===== config.mk =====
export PLATFORM = ihp-sg13g2
export DESIGN_NAME = keypad_scan
export DESIGN_NICKNAME = d
export VERILOG_FILES = /design/src/rtl/keypad_scan.sv
export SDC_FILE = /design/constraint.sdc
export NUM_CORES = 1
export LEC_CHECK = 0
export ABC_CLOCK_PERIOD_IN_PS = 4400
export BUFFER_PORTS_ARGS = -buffer_cell sg13g2_buf_2
export CORE_UTILIZATION = 37
export CTS_BUF_LIST = sg13g2_buf_16
export DETAILED_ROUTE_END_ITERATION = 10
export GPL_TIMING_DRIVEN = 0
export SLEW_MARGIN = 20
export SYNTH_ARGS = -nofsm -noshare
export SYNTH_HDL_FRONTEND = slang
export SYNTH_SLANG_ARGS = --single-unit
export TNS_END_PERCENT = 5

===== constraint.sdc =====
create_clock -name clk -period 4.4 [get_ports clk]
set_clock_uncertainty 0.05 [all_clocks]
set_input_delay 1.1 -clock clk [delete_from_list [all_inputs] [get_ports clk]]
set_output_delay 1.1 -clock clk [all_outputs]
set_load 0.02 [all_outputs]

===== src/rtl/keypad_scan.sv =====
// keypad_scan: 4x4 matrix keypad scanner with whole-frame debouncing.
// Drives one column low at a time and reports each debounced key press once.
module keypad_scan #(
  parameter int SCAN_DIV = 50000,
  parameter int DEBOUNCE = 4
) (
  input  logic       clk,
  input  logic       rst_n,
  input  logic [3:0] filas,
  output logic [3:0] columnas,
  output logic [3:0] tecla,
  output logic       valida,
  output logic       presionada
);
  localparam int DW = $clog2(SCAN_DIV);
  localparam int SW = $clog2(DEBOUNCE + 1);
  localparam logic [DW-1:0] DWELL_LAST = DW'(SCAN_DIV - 1);
  localparam logic [SW-1:0] STABLE_MAX = SW'(DEBOUNCE);
  localparam logic [1:0] K_NONE  = 2'd0;
  localparam logic [1:0] K_ONE   = 2'd1;
  localparam logic [1:0] K_MULTI = 2'd2;

  typedef enum logic {IDLE, HELD} state_t;

  function automatic logic [SW-1:0] sat_inc(input logic [SW-1:0] cnt);
    logic [SW-1:0] res;
    if (cnt >= STABLE_MAX) res = STABLE_MAX;
    else                   res = cnt + SW'(1);
    return res;
  endfunction

  logic [3:0]    filas_p0, filas_s;
  logic [DW-1:0] dwell;
  logic [1:0]    col;
  logic [1:0]    acc_kind, prev_kind, cand_kind;
  logic [3:0]    acc_code, prev_code, cand_code;
  logic [SW-1:0] stable_cnt, stable_nxt;
  logic [2:0]    zeros;
  logic [1:0]    zrow;
  logic          sample, frame_end;
  logic          valida_d, load_tecla;
  state_t        state_q, state_d;

  assign columnas   = ~(4'b0001 << col);
  assign presionada = (state_q == HELD);
  assign sample     = (dwell == DWELL_LAST);
  assign frame_end  = sample && (col == 2'd3);

  // Fold this column's row sample into the running frame candidate.
  always_comb begin
    zeros     = 3'd0;
    zrow      = 2'd0;
    cand_kind = acc_kind;
    cand_code = acc_code;
    for (int r = 0; r < 4; r++) begin
      if (!filas_s[r]) begin
        zeros = zeros + 3'd1;
        zrow  = 2'(r);
      end
    end
    if (zeros != 3'd0) begin
      if (acc_kind == K_NONE && zeros == 3'd1) begin
        cand_kind = K_ONE;
        cand_code = {zrow, col};
      end else begin
        cand_kind = K_MULTI;
        cand_code = 4'd0;
      end
    end
    if ({cand_kind, cand_code} == {prev_kind, prev_code}) stable_nxt = sat_inc(stable_cnt);
    else                                                  stable_nxt = SW'(1);
  end

  always_comb begin
    state_d    = state_q;
    valida_d   = 1'b0;
    load_tecla = 1'b0;
    if (frame_end && stable_nxt == STABLE_MAX) begin
      case (state_q)
        IDLE: if (cand_kind == K_ONE) begin
          state_d    = HELD;
          valida_d   = 1'b1;
          load_tecla = 1'b1;
        end
        HELD: if (cand_kind == K_NONE) state_d = IDLE;
        default: state_d = IDLE;
      endcase
    end
  end

  always_ff @(posedge clk or negedge rst_n) begin
    if (!rst_n) state_q <= IDLE;
    else        state_q <= state_d;
  end

  // Synchronizer, scan counters, frame accumulator and report registers.
  always_ff @(posedge clk or negedge rst_n) begin
    if (!rst_n) begin
      filas_p0   <= 4'hF;
      filas_s    <= 4'hF;
      dwell      <= '0;
      col        <= 2'd0;
      acc_kind   <= K_NONE;
      acc_code   <= 4'd0;
      prev_kind  <= K_NONE;
      prev_code  <= 4'd0;
      stable_cnt <= '0;
      tecla      <= 4'd0;
      valida     <= 1'b0;
    end else begin
      filas_p0 <= filas;
      filas_s  <= filas_p0;
      valida   <= valida_d;
      if (load_tecla) tecla <= cand_code;
      if (sample) begin
        dwell <= '0;
        col   <= col + 2'd1;
        if (frame_end) begin
          acc_kind   <= K_NONE;
          acc_code   <= 4'd0;
          prev_kind  <= cand_kind;
          prev_code  <= cand_code;
          stable_cnt <= stable_nxt;
        end else begin
          acc_kind <= cand_kind;
          acc_code <= cand_code;
        end
      end else begin
        dwell <= dwell + DW'(1);
      end
    end
  end
endmodule


==> results of run 1 <==
==> layout by cell type, fill, tap and decap left out, types with 2 or more instances in the layout <==
cell type	n
dfrbpq_1	47
nand2_1	28
nor2_1	22
buf_1	20
buf_2	18
inv_1	17
xnor2_1	13
o21ai_1	13
a21oi_1	12
xor2_1	11
mux2_1	10
buf_16	9
nor4_1	7
nand2b_1	7
nand3_1	6
nand4_1	5
or2_1	5
nor2b_1	5
and4_1	4
nor3_1	4
and2_1	4
a221oi_1	4
a21o_1	4
a22oi_1	4
and3_1	3
nor4_2	2
==> sequential cells by signal, summed over array words and instances (netlist names) <==
signal      count
filas_p0        4
presionada      1
acc_code        4
col             2
acc_kind        2
dwell          16
filas_s         4
prev_code       4
prev_kind       2
valida          1
tecla           4
stable_cnt      3
==> area by class of cell <==
type | count | area [sq um] | area share [%]
Buffer | 12 | 109 | 2.18
Clock buffer | 9 | 408 | 8.16
Clock inverter | 1 | 5.44 | 0.109
Inverter | 16 | 87.1 | 1.74
Multi-Input combinational cell | 176 | 1870 | 37.3
Sequential cell | 47 | 2300 | 46.0
Timing Repair Buffer | 27 | 223 | 4.46
==> kinds of logic (layout without fill, tap and decap cells) <==
| family | after synthesis | after routing |
|---|---|---|
| mux | 10 | 10 |
| buf+inv | 28 | 65 |
| simple gates | 105 | 105 |
| flops | 47 | 47 |
| compound gates | 37 | 37 |
| xor+xnor | 24 | 24 |
==> power groups by stage <==
stage | combinational [mW] | sequential, mW | clock [mW]
floorplan | 0.0164 | 0.582 | 0
global placement | 0.0264 | 0.582 | 0
detailed placement | 0.0295 | 0.582 | 0
CTS | 0.0295 | 0.578 | 0.432
global route | 0.0329 | 0.578 | 0.450
finish | 0.0294 | 0.578 | 0.426
==> worst reg2reg max path, delay by kind of cell, from the launching register on <==
family	cells	stage delay [ns]
simple gates	2	0.47
compound gates	1	0.12
mux	2	0.40
buf+inv	3	0.46
flops	1	0.20
xor+xnor	1	0.14
==> how the worst min path moves through the flow <==
stage / start / end / slack, ns / cells past startpoint
6_report: filas_p0[0] / filas_s[0] / 0.14 / 0
5_1_grt: filas_p0[3] / filas_s[3] / 0.15 / 0
4_1_cts: filas_p0[0] / filas_s[0] / 0.14 / 0
3_5_place_dp: filas_p0[0] / filas_s[0] / 0.13 / 0
3_3_place_gp: filas_p0[1] / filas_s[1] / 0.13 / 0
2_1_floorplan: filas_p0[0] / filas_s[0] / 0.13 / 0
==> routing by layer <==
metal | vias to the layer above | routed length (microns)
Metal2 | 796 | 3780
Metal4 | 0 | 86
Metal5 | - | 0
Metal3 | 28 | 2900
Metal1 | 963 | -
==> through the flow <==
stage                     cell area (sq um)  utilization [%]  hold WS [ns]  setup WS [ns]  total power, mW
after floorplan                        4360                -         0.134           2.77            0.598
after global placement                 4500             39.4         0.135           2.44            0.608
after detailed placement               4590             40.1         0.134           2.47            0.611
after CTS                              5000             43.7         0.140           2.38             1.04
after global routing                   5000             43.7         0.146           2.26             1.06
final                                  5000             43.7         0.140           2.41             1.03
==> impl_metrics.yaml, run 1 <==
setup_path:
  crit_path_start_kind: "register"
  rrSetupSlack_ns: 2.44
  max_stage_delay_ns: 0.17
  r2r-end: "tecla[3]"
  endpoint: "columnas[3]"
  crit_buf_inv: 3
  cp_top_family: "buffers and inverters"
  startpoint: "col[0]"
  critPathMaxFanout: 8
  cp.arrival_ns: 0.84
  critPathKind: "register to output pin"
  r2r_start: "filas_s[2]"
  cpMaxStageDelayCell: "dfrbpq_1"
  end_kind: "output pin"
  r2r_cells: 9
  crit_chain: "buf_2 -> buf_1 -> nand2_1 -> buf_2"
  cp.required_ns: 3.25
  crit_cells: 4
  crit_top_cell: "buf_2"
drt:
  vias: 1787
  avgRoutedWirePerCell_microns: 23.5
  routed_wl_mm: 6.77
  drc: 0
  routed_via_density: 6.20
  dr.pass1.iters: 4
  drtIter0Drc: 149
  final_antenna_net_count: 0
synth:
  synth_xor_area_share_pct: 7.98
  synthSimpleGateAreaFrac_pct: 21.9
  synthTopCellsByCount: "dfrbpq_1 (47), nand2_1 (28), nor2_1 (22)"
  ys_warn_count: 1
  synth_compound_area_share_pct: 8.69
  yosysSeqAreaShare_pct: 52.8
  synthCells: 251
  synth_cell_type_count: 29
  synth_area_leaders: "dfrbpq_1 (53%), nand2_1 (4.7%), xnor2_1 (4.3%)"
  synth_nets: 257
  netlist_area_sq_um: 4360
  synthFlopType: "dfrbpq_1"
  yosysMostFrequentCell: "dfrbpq_1"
  synth_comb_area_leader: "simple AND/OR/NAND/NOR gates"
  yosys_register_bits: 47
  synthMuxAreaShare_pct: 4.16
  yosysTopAreaCellShare_pct: 52.8
  postSynthAreaPerCell_sq_um: 17.4
  synth_top_cell_by_area: "dfrbpq_1"
global_routing:
  grt_use_metal3_pct: 7.47
  grt_max_degree: 9
  grt_use_total_pct: 4.91
  overflow: 0
  grtUsagemetal2_pct: 12.8
  grt_pass1_vias: 1856
  antenna_found_initial: 0
  globalRoutemetal4Util_pct: 0
  grt_pass1_wl_mm: 11.2
  grt.busiest_layer: "Metal2"
cts:
  tritoncts: "built"
  cts_hold_buf: 0
  cts_buffer_depth: 2
  cts_max_level: 3
  cts-buffers-inserted: 9
  cts_root_buffer: "buf_16"
  clk_latency_ns: 0.16
  postCtsSetupBuffers: 0
  cts_sinks: 47
  path_clk_slew_ns: 0.02
  cts_resized: 0
floorplan:
  start_util_pct: 38.2
  fp-row-count: 28
  dieArea_sq_um: 20600
  io_pins: 16
  dieWidth_microns: 144
  taps: 0
  dieHeight_microns: 144
  core_area_sq_um: 11400
sta:
  maxClockFrequency_mhz: 502
  maxSlewViolCount: 0
  tightest_slew_ns: 0.365
  finalSetupTns_ns: 0
  setup_violations: 0
  finalCritPeriodShare_pct: 45.3
  relSlewSlack_pct: 85.4
  rsz0062_at_grt: "no"
  min_period_ns: 1.99
  drv_fanout: 0
  hold_viol_final: 0
placement:
  place.gp.congestion: 0.479
  dp_cells: 278
  port_buffers: 15
  hpwlAfterDp_mm: 5.16
finish:
  nets: 295
  drive_gt1_share_pct: 11.1
  diodes: 0
  nFillCells: 677
  final_cells: 288
  area_growth_pct: 14.6
run:
  maxCapViolCount: 0
power_and_ir_drop:
  ir_drop_uv: 2250
  power_density_nw_per_um2: 206
  switching_power_mw: 0.148
  swShare_pct: 14.3
  pwr-share-seq_pct: 55.9
  internal_power_mw: 0.885
  power_frac_comb_pct: 2.8
  p_leak_nw: 431
  clkPwrFrac_pct: 41.2
hold_path:
  holdCritPathClass: "register to register"
run_status:
  status: "finished, final reports clean"
Power figures use the tool's default switching activity.
==> inputs of run 2 (changes only) <==
--- a/config.mk
+++ b/config.mk
@@ -5,7 +5,7 @@
 export SDC_FILE = /design/constraint.sdc
 export NUM_CORES = 1
 export LEC_CHECK = 0
-export ABC_CLOCK_PERIOD_IN_PS = 4400
+export ABC_CLOCK_PERIOD_IN_PS = 1600
 export BUFFER_PORTS_ARGS = -buffer_cell sg13g2_buf_2
 export CORE_UTILIZATION = 37
 export CTS_BUF_LIST = sg13g2_buf_16
==> constraint.sdc (replaced) <==
create_clock -name clk -period 1.6 [get_ports clk]
set_clock_uncertainty 0.05 [all_clocks]
set_input_delay 0.4 -clock clk [delete_from_list [all_inputs] [get_ports clk]]
set_output_delay 0.4 -clock clk [all_outputs]
set_load 0.02 [all_outputs]
==> impl_metrics.yaml, run 2 (same netlist as run 1, synthesis figures left out) <==
sta:
  setup_violations: 6
  layout_setup_ws_ns: -0.0801
  maxClockFrequency_mhz: 595
  finalCritPeriodShare_pct: 105
  rsz0062_at_grt: "yes"
  drv_fanout: 0
  tightest_slew_ns: 0.234
  relSlewSlack_pct: 90.7
  min_period_ns: 1.68
  maxSlewViolCount: 0
  hold_viol_final: 0
run:
  maxCapViolCount: 0
finish:
  final_cells: 316
  diodes: 0
  largest_reg_flops: 16
  nets: 323
  drive_gt1_share_pct: 20.6
  nFillCells: 653
  largest_register: "dwell"
  area_growth_pct: 23.7
  final_common_cell: "dfrbpq_1"
  final_cell_mix: "dfrbpq_1 (39), buf_1 (33), buf_2 (27), nand2_1 (27), nor2_1 (22)"
drt:
  routed_via_density: 6.14
  wl_metal4_microns: 285
  drtIter0Drc: 142
  vias: 1939
  dr.pass1.iters: 4
  metal2_length_mm: 3.93
  routed_wl_mm: 7.30
  final_antenna_net_count: 0
  avgRoutedWirePerCell_microns: 23.1
  wl_metal3_mm: 3.08
  drc: 0
cts:
  clk_latency_ns: 0.16
  cts-buffers-inserted: 9
  tritoncts: "built"
  cts_hold_buf: 0
  cts_sinks: 47
  path_clk_slew_ns: 0.02
  cts_buffer_depth: 2
  cts_max_level: 3
  cts_root_buffer: "buf_16"
setup_path:
  cp.arrival_ns: 1.67
  critPathMaxFanout: 4
  critPathKind: "register to register"
  crit_path_start_kind: "register"
  end_kind: "register"
  cpMaxStageDelayCell: "or4_1"
  rrSetupSlack_ns: -0.08
  r2r_cells: 8
  cp.required_ns: 1.59
  crit_chain: "or4_1 -> nor3_2 -> and4_2 -> and4_1 -> nand4_1 -> buf_2 -> nor4_2 -> mux2_1"
  r2r_start: "dwell[11]"
  max_stage_delay_ns: 0.22
  r2r-end: "presionada"
run_status:
  violations: "setup timing"
  status: "finished with violations"
floorplan:
  dieHeight_microns: 144
  start_util_pct: 38.2
  taps: 0
  dieArea_sq_um: 20600
  dieWidth_microns: 144
  io_pins: 16
  fp-row-count: 28
  core_area_sq_um: 11400
placement:
  place.gp.congestion: 0.473
  dp_cells: 279
  port_buffers: 15
  hpwlAfterDp_mm: 4.97
hold_path:
  hold_end: "filas_s[1]"
  hold_depth: 0
  min-delay-start: "filas_p0[1]"
  holdCritPathClass: "register to register"
global_routing:
  globalRoutemetal4Util_pct: 0.250
  grt_use_metal3_pct: 7.87
  grt.busiest_layer: "Metal2"
  grtUsagemetal2_pct: 13.3
  grt_pass1_vias: 2021
  grt_max_degree: 9
  grt_use_total_pct: 5.20
  overflow: 0
  antenna_found_initial: 0
  grt_pass1_wl_mm: 11.9
power_and_ir_drop:
  power_mw: 2.88
  power_density_nw_per_um2: 533
  ir_drop_uv: 7620
  p_leak_nw: 413
==> run 2: cell count changes in the layout (fill, tap and decap cells not counted), moves of 4 or more <==
cell      change
dfrbpq_1      -8
buf_2         +9
nor4_2        +6
buf_4         +4
buf_1        +13
dfrbpq_2      +8
nor4_1        -6
==> run 2: metal layers <==
metal,part of all wire (%),vias to the layer above
Metal1,-,1021
Metal5,0,-
Metal2,54,865
Metal4,3.9,0
Metal3,42,53
==> run 2: where the power goes <==
group          total [mW]  switching, mW  internal [mW]
clock network        1.18          0.357          0.818
logic               0.108         0.0594         0.0488
registers            1.59        0.00364           1.59
==> run 2: cell type report <==
type	instances	area [sq um]	share of cell area, %
inverters	16	87.1	1.61
flip-flops and latches	47	2320	42.9
repair buffers	56	510	9.45
clock buffers	9	408	7.57
multi-input cells	176	1940	36.0
plain buffers	11	125	2.32
clock inverters	1	5.44	0.101
==> run 2: per-stage QoR <==
step | setup WS, ns | setup TNS (ns) | cell area (sq um) | util, % | hold slack, ns
after floorplan | 0.00701 | 0 | 4360 | - | 0.134
after global placement | -0.285 | -1.90 | 4500 | 39.4 | 0.134
after detailed placement | -0.351 | -2.44 | 4590 | 40.2 | 0.136
after CTS | -0.0518 | -0.159 | 5230 | 45.8 | 0.142
after global routing | -0.214 | -1.40 | 5400 | 47.2 | 0.143
final | -0.0801 | -0.322 | 5400 | 47.2 | 0.141
==> run 2: worst max-delay path by stage <==
| stage | start | endpoint | slack, ns | cells past startpoint |
|---|---|---|---|---|
| 2_1_floorplan | filas_s[0] | tecla[0] | 0.007 | 9 |
| 3_3_place_gp | filas_s[0] | tecla[0] | -0.29 | 8 |
| 3_5_place_dp | filas_s[2] | tecla[0] | -0.35 | 9 |
| 4_1_cts | filas_s[0] | presionada | -0.05 | 10 |
| 5_1_grt | filas_s[0] | tecla[0] | -0.21 | 12 |
| 6_report | dwell[11] | presionada | -0.08 | 8 |
==> run 2: worst max-delay path, delay by kind of cell (launching register included) <==
| kind | cells | cell delay (ns) |
|---|---|---|
| buffers and inverters | 1 | 0.13 |
| flip-flops | 1 | 0.20 |
| multiplexers | 1 | 0.18 |
| AND/OR/NAND/NOR | 6 | 0.99 |
==> run 2: timing repair <==
| action | CTS | global route |
|---|---|---|
| setup buffers | 18 | 11 |
| pin swaps | 9 | 12 |
| endpoints found under the setup margin | 9 | 15 |
| gates resized for setup | 23 | 15 |
==> inputs of run 3 (changes only) <==
--- a/config.mk
+++ b/config.mk
@@ -7,10 +7,12 @@
 export LEC_CHECK = 0
 export ABC_CLOCK_PERIOD_IN_PS = 1600
 export BUFFER_PORTS_ARGS = -buffer_cell sg13g2_buf_2
+export CORE_MARGIN = 20
 export CORE_UTILIZATION = 37
 export CTS_BUF_LIST = sg13g2_buf_16
 export DETAILED_ROUTE_END_ITERATION = 10
 export GPL_TIMING_DRIVEN = 0
+export SKIP_LAST_GASP = 1
 export SLEW_MARGIN = 20
 export SYNTH_ARGS = -nofsm -noshare
 export SYNTH_HDL_FRONTEND = slang
==> impl_metrics.yaml, run 3 (same netlist as run 1, synthesis figures left out) <==
power_and_ir_drop:
  clkPwrFrac_pct: 40.8
  p_leak_nw: 419
  switching_power_mw: 0.400
  pwr-share-seq_pct: 56.0
  power_mw: 2.84
  internal_power_mw: 2.44
  power_frac_comb_pct: 3.2
  power_density_nw_per_um2: 547
  ir_drop_uv: 6040
  swShare_pct: 14.1
sta:
  fin_hold_ws_ns: 0.140
  maxClockFrequency_mhz: 595
  hold_viol_final: 0
  min_period_ns: 1.68
  rsz0062_at_grt: "yes"
  drv_fanout: 0
  finalCritPeriodShare_pct: 105
  maxSlewViolCount: 0
  setup_violations: 7
  relSlewSlack_pct: 87.4
  layout_setup_ws_ns: -0.0805
  tightest_slew_ns: 0.317
floorplan:
  io_pins: 16
  fp-row-count: 28
  start_util_pct: 38.2
  core_area_sq_um: 11400
  dieHeight_microns: 149
  dieWidth_microns: 149
  dieArea_sq_um: 22100
  taps: 0
setup_path:
  critPathKind: "register to register"
  r2r_cells: 9
  crit_chain: "or4_1 -> nor3_2 -> and4_1 -> buf_2 -> and4_1 -> nand4_1 -> buf_4 -> nor2_2 -> mux2_1"
  critPathMaxFanout: 5
  rrSetupSlack_ns: -0.08
  max_stage_delay_ns: 0.22
  r2r-end: "tecla[2]"
  crit_top_cell: "and4_1"
  crit_path_start_kind: "register"
  end_kind: "register"
  cpMaxStageDelayCell: "or4_1"
  cp.required_ns: 1.59
  r2r_start: "dwell[10]"
  cp.arrival_ns: 1.67
  startpoint: "dwell[10]"
drt:
  wl_metal4_microns: 128
  dr.pass1.iters: 4
  final_antenna_net_count: 0
  drc: 0
  routed_via_density: 6.12
  drtIter0Drc: 118
  metal2_length_mm: 3.77
  routed_wl_mm: 6.79
  avgRoutedWirePerCell_microns: 22.3
  wl_metal3_mm: 2.89
  vias: 1868
hold_path:
  hold_depth: 0
  holdCritPathClass: "register to register"
  hold_end: "filas_s[1]"
  min-delay-start: "filas_p0[1]"
finish:
  largest_reg_flops: 16
  drive_gt1_share_pct: 16.1
  largest_register: "dwell"
  final_common_cell: "dfrbpq_1"
  final_cell_mix: "dfrbpq_1 (41), buf_1 (31), nand2_1 (28)"
  nets: 312
  diodes: 0
  area_growth_pct: 19.1
cts:
  cts_root_buffer: "buf_16"
  cts-buffers-inserted: 9
  tritoncts: "built"
  cts_buffer_depth: 2
  path_clk_slew_ns: 0.02
  cts_sinks: 47
  clk_latency_ns: 0.16
  cts_max_level: 3
global_routing:
  overflow: 0
  grt_pass1_wl_mm: 11.3
  grt_pass1_vias: 1904
  grt_max_degree: 9
  grt_use_total_pct: 4.62
  antenna_found_initial: 0
run_status:
  status: "finished with violations"
  violations: "setup timing"
placement:
  port_buffers: 15
  place.gp.congestion: 0.485
  dp_slack_ns: -0.352
  hpwlAfterDp_mm: 5.04
run:
  maxCapViolCount: 0
-- run 3: worst max path at each step --
stage / end / cells past startpoint
final: tecla[2] / 9
after CTS: tecla[1] / 9
after global placement: tecla[0] / 8
after global routing: tecla[1] / 8
after detailed placement: tecla[2] / 9
after floorplan: tecla[0] / 9
-- run 3: area by class of cell --
type                            count  area, sq um
Fill cell                         670         6230
Sequential cell                    47         2310
Multi-Input combinational cell    176         1920
Clock buffer                        9          408
Timing Repair Buffer               45          374
Buffer                             11         88.9
Inverter                           16         87.1
Clock inverter                      1         5.44
-- run 3: worst max-delay path: cells and delay by family, from the launching register on --
kind	cells	cell delay [ns]
buf+inv	2	0.22
mux	1	0.19
flops	1	0.19
simple gates	6	0.93
-- run 3: through the flow --
step	cell area (sq um)	util (%)	TNS [ns]	std cells
6_report	5200	45.5	-0.389	305
5_1_grt	5200	45.5	-1.83	305
4_1_cts	5160	45.1	-0.368	301
3_5_place_dp	4590	40.2	-2.42	279
3_3_place_gp	4500	39.4	-1.89	266
2_1_floorplan	4360	-	0	251
-- run 3: timing repair --
item                                    in CTS  in global routing
hold buffers                                 0                  0
pin swaps                                    6                  8
gates resized for setup                     10                  8
endpoints found under the setup margin       9                 11
hold endpoints to repair                     0                  0
setup buffers                               12                  5
-- run 3: power by group through the flow --
| stage | Sequential [mW] | Clock, mW | Combinational (mW) |
|---|---|---|---|
| after CTS | 1.59 | 1.18 | 0.0892 |
| after floorplan | 1.60 | 0 | 0.0451 |
| after global placement | 1.60 | 0 | 0.0718 |
| after global routing | 1.59 | 1.22 | 0.101 |
| after detailed placement | 1.60 | 0 | 0.0799 |
| final | 1.59 | 1.16 | 0.0906 |
-- run 3: per-layer routing --
metal   global-route usage, %  vias up  part of all wire [%]
Metal1                      -      996                     -
Metal5                      0        -                 0.088
Metal3                   7.03       32                    43
Metal4                      0        2                   1.9
Metal2                   12.1      838                    55
